$ cat src/rtl/spi_master_ctrl.sv
// SPI initiator, mode 0 (CPOL=0, CPHA=0), MSB first, with a start/busy/done host handshake.
// sclk is derived from clk by CLK_DIV; every output is driven straight from a flop.
module spi_master_ctrl #(
  parameter int DATA_W  = 8,
  parameter int CLK_DIV = 2
) (
  input  logic              clk,
  input  logic              rst,
  input  logic              start,
  input  logic [DATA_W-1:0] tx_data,
  output logic [DATA_W-1:0] rx_data,
  output logic              busy,
  output logic              done,
  output logic              sclk,
  output logic              cs_n,
  output logic              mosi,
  input  logic              miso
);

  localparam int HCW = $clog2(CLK_DIV) + 1;
  localparam int BCW = $clog2(DATA_W) + 1;
  localparam logic [HCW-1:0] HcLast  = HCW'(CLK_DIV - 1);
  localparam logic [BCW-1:0] TogLast = BCW'(2 * DATA_W - 1);

  typedef enum logic [2:0] {StIdle, StLoad, StSetup, StXfer, StHold, StGap} state_e;

  state_e            state_q, state_d;
  logic [HCW-1:0]    hcnt_q, hcnt_d;
  logic [BCW-1:0]    tog_q, tog_d;
  logic [DATA_W-1:0] tx_q, tx_d;
  logic [DATA_W-1:0] rx_sh_q, rx_sh_d;
  logic [DATA_W-1:0] rx_data_q, rx_data_d;
  logic              busy_q, busy_d;
  logic              done_q, done_d;
  logic              sclk_q, sclk_d;
  logic              cs_n_q, cs_n_d;
  logic              mosi_q, mosi_d;
  logic              tick;

  assign tick = (hcnt_q == HcLast);

  always_comb begin
    state_d   = state_q;
    hcnt_d    = hcnt_q;
    tog_d     = tog_q;
    tx_d      = tx_q;
    rx_sh_d   = rx_sh_q;
    rx_data_d = rx_data_q;
    busy_d    = busy_q;
    done_d    = 1'b0;
    sclk_d    = sclk_q;
    cs_n_d    = cs_n_q;
    mosi_d    = mosi_q;

    if (state_q != StIdle && state_q != StLoad) begin
      hcnt_d = tick ? '0 : hcnt_q + HCW'(1);
    end

    unique case (state_q)
      StIdle: begin
        if (start) begin
          tx_d    = tx_data;
          state_d = StLoad;
        end
      end
      StLoad: begin
        cs_n_d  = 1'b0;
        busy_d  = 1'b1;
        mosi_d  = tx_q[DATA_W-1];
        hcnt_d  = '0;
        tog_d   = '0;
        state_d = StSetup;
      end
      StSetup: begin
        if (tick) state_d = StXfer;
      end
      StXfer: begin
        if (tick) begin
          sclk_d = ~sclk_q;
          tog_d  = tog_q + BCW'(1);
          if (!sclk_q) begin
            rx_sh_d = {rx_sh_q[DATA_W-2:0], miso};
          end else if (tog_q != TogLast) begin
            tx_d   = {tx_q[DATA_W-2:0], 1'b0};
            mosi_d = tx_q[DATA_W-2];
          end
          if (tog_q == TogLast) begin
            tog_d   = '0;
            state_d = StHold;
          end
        end
      end
      StHold: begin
        if (tick) begin
          cs_n_d    = 1'b1;
          done_d    = 1'b1;
          rx_data_d = rx_sh_q;
          mosi_d    = 1'b0;
          state_d   = StGap;
        end
      end
      StGap: begin
        if (tick) begin
          busy_d = 1'b0;
          // A held start is taken as the gap expires, so back-to-back frames lose no extra cycle.
          if (start) begin
            tx_d    = tx_data;
            state_d = StLoad;
          end else begin
            state_d = StIdle;
          end
        end
      end
      default: state_d = StIdle;
    endcase
  end

  always_ff @(posedge clk or posedge rst) begin
    if (rst) begin
      state_q   <= StIdle;
      hcnt_q    <= '0;
      tog_q     <= '0;
      tx_q      <= '0;
      rx_sh_q   <= '0;
      rx_data_q <= '0;
      busy_q    <= 1'b0;
      done_q    <= 1'b0;
      sclk_q    <= 1'b0;
      cs_n_q    <= 1'b1;
      mosi_q    <= 1'b0;
    end else begin
      state_q   <= state_d;
      hcnt_q    <= hcnt_d;
      tog_q     <= tog_d;
      tx_q      <= tx_d;
      rx_sh_q   <= rx_sh_d;
      rx_data_q <= rx_data_d;
      busy_q    <= busy_d;
      done_q    <= done_d;
      sclk_q    <= sclk_d;
      cs_n_q    <= cs_n_d;
      mosi_q    <= mosi_d;
    end
  end

  assign rx_data = rx_data_q;
  assign busy    = busy_q;
  assign done    = done_q;
  assign sclk    = sclk_q;
  assign cs_n    = cs_n_q;
  assign mosi    = mosi_q;

endmodule

$ cat config.mk
export PLATFORM = ihp-sg13g2
export DESIGN_NAME = spi_master_ctrl
export DESIGN_NICKNAME = d
export VERILOG_FILES = /design/src/rtl/spi_master_ctrl.sv
export SDC_FILE = /design/constraint.sdc
export NUM_CORES = 1
export LEC_CHECK = 0
export BUFFER_PORTS_ARGS = -buffer_cell sg13g2_buf_2
export CORE_MARGIN = 20
export CORE_UTILIZATION = 35
export CTS_BUF_LIST = sg13g2_buf_16
export DETAILED_ROUTE_END_ITERATION = 16
export GPL_ROUTABILITY_DRIVEN = 0
export PLACE_DENSITY = 0.62
export SYNTH_ARGS = -nofsm -noshare
export SYNTH_HDL_FRONTEND = slang
export SYNTH_SLANG_ARGS = --single-unit
$ cat constraint.sdc
create_clock -name clk -period 1.5 [get_ports clk]
set_input_delay 0.45 -clock clk [delete_from_list [all_inputs] [get_ports clk]]
set_output_delay 0.45 -clock clk [all_outputs]
set_load 0.01 [all_outputs]
# Word level (Yosys, flattened, before mapping)
# Index checks and enable logic that the tools add are counted.
# W data, S select, Z words.
[totals] register_bits=38
[classes] eq_ne=17 reduce_logical=18 n_addsub=2 n_mux=30 bitwise_logic=1
[ops] cell="$mux W8" count=5
[ops] cell="$pmux W8 S3" count=1
[ops] cell="$mux W3" count=6
[ops] cell="$pmux W3 S6" count=1
[ops] cell="$ne A2 B2 Y1 const B" count=8
[ops] cell="$reduce_and A2 Y1" count=5
[ops] cell="$reduce_and A5 Y1" count=2
[ops] cell="$reduce_bool A3 Y1" count=3
[ops] cell="$mux W1" count=8
[ops] cell="$mux W4" count=2
[ops] cell="$pmux W4 S2" count=1
[ops] cell="$reduce_bool A2 Y1" count=4
[ops] cell="$eq A3 B2 Y1 const B" count=2
[ops] cell="$eq A3 B3 Y1 const B" count=2
[ops] cell="$mux W2" count=3
[ops] cell="$reduce_and A6 Y1" count=1
[ops] cell="$add A4 B1 Y4 const B" count=1
[ops] cell="$eq A4 B4 Y1 const B" count=1
[ops] cell="$ne A4 B4 Y1 const B" count=1
[ops] cell="$pmux W1 S2" count=2
[ops] cell="$eq A3 B1 Y1 const B" count=1
[ops] cell="$logic_not A3 Y1" count=1
[ops] cell="$ne A3 B1 Y1 const B" count=1
[ops] cell="$pmux W1 S3" count=1
[ops] cell="5 further kinds" count=5

# Longest topological paths before layout
[logic_depth] ltp_word=5 depth_mapped=7

# Worst setup path after synthesis
# No wires, ideal clock.
[synth_path] path_type="reg-to-reg" startpoint="register state_q[0]" endpoint="register tx_q[1]" setup_time_ps=127 n_path_buf=2 path_slack_ps=435 period_less_slack_ps=1065 arrival_time_ps=938 path_stages_with_launch=8 t_required_ps=1373 path_cell_list="dfrbpq_1 -> buf_8 -> nand3b_1 -> mux2_1 -> o21ai_1 -> buf_4 -> nand2_2 -> a22oi_1"
[synth_between] elab_chain_len=3 elab_cells_between_ends=10 cone_classes="eq/ne: 6; mux: 1; reduce/logical: 3"
[synth_rtl] element="from (decl)" line_no="27" rtl="state_e state_q, state_d;"
[synth_rtl] element="from (signal assigned)" line_no="120" rtl="state_q <= StIdle;"
[synth_rtl] element="from (signal assigned)" line_no="132" rtl="state_q <= state_d;"
[synth_rtl] element="$eq A3 B2 Y1, or another cell as far along" line_no="59" rtl="unique case (state_q)"
[synth_rtl] element="$ne A2 B2 Y1 (no source line) or $reduce_bool A3 Y1 (tied branches)"
[synth_rtl] element="$reduce_and A5 Y1 (no source line)"
[synth_rtl] element="to (signal assigned)" line_no="135" rtl="tx_q <= tx_d;"
[synth_rtl] element="to (decl)" line_no="30" rtl="logic [DATA_W-1:0] tx_q, tx_d;"
# Parallel ways exist; a longest one is shown, timed or not.
# A chain may end at the register's enable or synchronous reset.

# Worst setup path in the final report
[layout_path] startpoint="register state_q[2]" endpoint="register tx_q[4]"
# The elaborated chain is that of the path after synthesis.

==> metrics.yaml <==
placed_design:
  numPortBuffers: 24
  hpwlAfterDp_um: 3940
  post-place-ws_ns: 0.258
sta:
  finalClockSkew_ns: 0.00213
  setup_ws_ns: 0.287
  fin_tns_setup_ns: 0
  hold_violations: 0
  post-route-period-util_pct: 80.8
  finalHoldWorstSlack_ns: 0.296
  drv_slew: 0
  drv_fanout: 0
  period_needed_ns: 1.21
  max_freq_ghz: 0.825
  relSlewSlack_pct: 88.5
  worst_pin_slew_ns: 0.289
  setup_violations: 0
  rsz0062_at_grt: "no"
clock_network:
  clock_path_buffers: 2
  htreeDepth: 3
  cts_made_buffers: 9
  ctsHoldBuffers: 0
  clk_latency_ns: 0.16
  cts_resized: 0
  cts_tree: "done"
  cts_sinks: 38
  clkTransAtPathRegs_ns: 0.02
  root_buffer: "buf_16"
  cts_setup_buffers: 0
route:
  route.antenna.remaining_nets: 0
  drt_wl_total_um: 5110
  wl_per_cell_um: 24.2
  drc: 0
  viasPerCell: 5.57
  drt_iter0_drc: 47
  vias: 1175
  dr.pass1.iters: 4
status:
  status: "finished clean"
finish:
  final_net_count: 223
  final_util_pct: 44.9
  drive_gt1_share_pct: 17.5
  area_growth_pct: 21.2
  n_antenna_cell: 0
worst_setup_path:
  cp_top_family: "simple AND/OR/NAND/NOR gates"
  worstSetupPathDepth: 6
  end_kind: "register"
  crit_top_cell: "buf_1"
  slowest_stage: "dfrbpq_1"
  worstPathRequired_ns: 1.53
  path_cells: "nand3b_1, or2_1, o21ai_1, buf_1, buf_1, a22oi_1"
  worstRegToRegCells: 6
  startpoint_type: "register"
  critPathMaxStageDelay_ns: 0.23
  crit_buf_inv: 2
  path_class: "reg2reg"
  worstPathMaxFanout: 7
  cp.arrival_ns: 1.24
synthesis:
  yosys_register_bits: 38
  synth.most_common_cell: "dfrbpq_1"
  synthCells: 167
  synth_seq_area_share_pct: 58.2
  synth_area_per_cell_um2: 19.1
  synth_fp_nets: 179
  ys_top_cells_by_count: "dfrbpq_1, mux2_1, inv_1"
  synth_cell_types: 23
  synth_top_cell_by_area: "dfrbpq_1"
  synthFlopType: "dfrbpq_1"
  ys_top_cells_by_area: "dfrbpq_1, mux2_1, a22oi_1"
  netlist_area_mm2: 0.00320
  synthDominantCellAreaShare_pct: 58.2
  ys_warn_count: 1
grt:
  grt_pass1_wl_um: 8100
  grt.total_usage_pct: 4.21
  gr-total-overflow: 0
  grt_max_degree: 9
  antenna_found_initial: 0
  grt_pass1_vias: 1289
power:
  ir_drop_uv: 8590
  p_leak_nw: 322
  p_total_mw: 4.19
  p_per_area_mw_per_mm2: 1080
floorplan:
  die_w_um: 136
  rows: 24
  core-area_mm2: 0.00862
  die_area_mm2: 0.0184
  initial_core_util_pct: 37.1
  fp.dieH_um: 136
  n_tap_cell: 0
  io-pin-count: 25
job:
  max_cap_viol_count: 0
worst_hold_path:
  hold_path_depth: 1
  hold_class: "reg2reg"
-- state kept, by name, indices dropped and copies added, names as in the netlist --
| register | flops |
|---|---|
| done | 1 |
| sclk | 1 |
| hcnt_q | 2 |
| tog_q | 4 |
| rx_sh_q | 8 |
| state_q | 3 |
| mosi | 1 |
| rx_data | 8 |
| tx_q | 8 |
| cs_n | 1 |
| busy | 1 |
-- metal layers --
metal | vias up | GRT usage (%) | routed length (um)
Metal5 | - | 0 | 0
Metal4 | 0 | 0 | 23
Metal3 | 4 | 6.56 | 2270
Metal2 | 481 | 10.8 | 2820
Metal1 | 690 | - | -
-- final cells by class --
class / count / area [um^2]
clock buffers: 9 / 408
repair buffers: 42 / 352
fillers: 515 / 4750
flip-flops and latches: 38 / 1860
clock inverters: 2 / 10.9
inverters: 16 / 87.1
multi-input cells: 104 / 1150
-- where the power goes --
group	total, mW	internal [mW]	switching [mW]
sequential	2.01	1.85	0.156
combinational	0.981	0.466	0.515
clock	1.20	0.873	0.327
-- placed cells by master, fill, tap and decap left out --
master,n
nand2b_1,12
nor2_2,1
a22oi_1,12
nand2_2,1
dfrbpq_1,38
buf_1,16
a21o_1,2
a21oi_1,6
buf_16,9
nand4_1,3
nor3_1,3
xnor2_1,1
o21ai_1,14
nand2_1,6
or2_1,1
mux2_1,21
nor2b_1,5
nor2_1,11
nand3b_1,2
nand3_1,3
buf_2,26
inv_1,18
-- metrics by stage --
step,area (um^2),std cells
after global routing,3870,211
after global placement,3450,200
after CTS,3870,211
final,3870,211
after detailed placement,3450,200
after floorplan,3200,167
-- worst register-to-register path, stage delays in order, from the launching register on --
cell      delay [ns]
dfrbpq_1        0.23
nand3b_1        0.21
or2_1           0.19
o21ai_1         0.08
buf_1           0.18
buf_1           0.13
a22oi_1         0.07
-- cells by family (layout without fill, tap and decap cells) --
| family | Yosys count | count (layout) | synth area share [%] |
|---|---|---|---|
| DFF | 38 | 38 | 58.2 |
| muxes | 21 | 21 | 11.9 |
| xor gates and xnor gates | 1 | 1 | 0.454 |
| AOI/OAI and AO/OA | 34 | 34 | 10.5 |
| buffers and inverters | 25 | 69 | 5.68 |
| and+or+nand+nor | 48 | 48 | 13.2 |
-- final timing paths --
path	endpoint	slack [ns]	start
worst min-delay path	hcnt_q[1]	0.30	hcnt_q[1]
min in group asynchronous	busy	0.58	rst
worst max-delay path	tx_q[4]	0.29	state_q[2]
max in group asynchronous	tx_q[0]	0.51	rst
worst max register to register	tx_q[4]	0.29	state_q[2]
worst min register to register	hcnt_q[1]	0.30	hcnt_q[1]
Power figures use the tool's default switching activity.
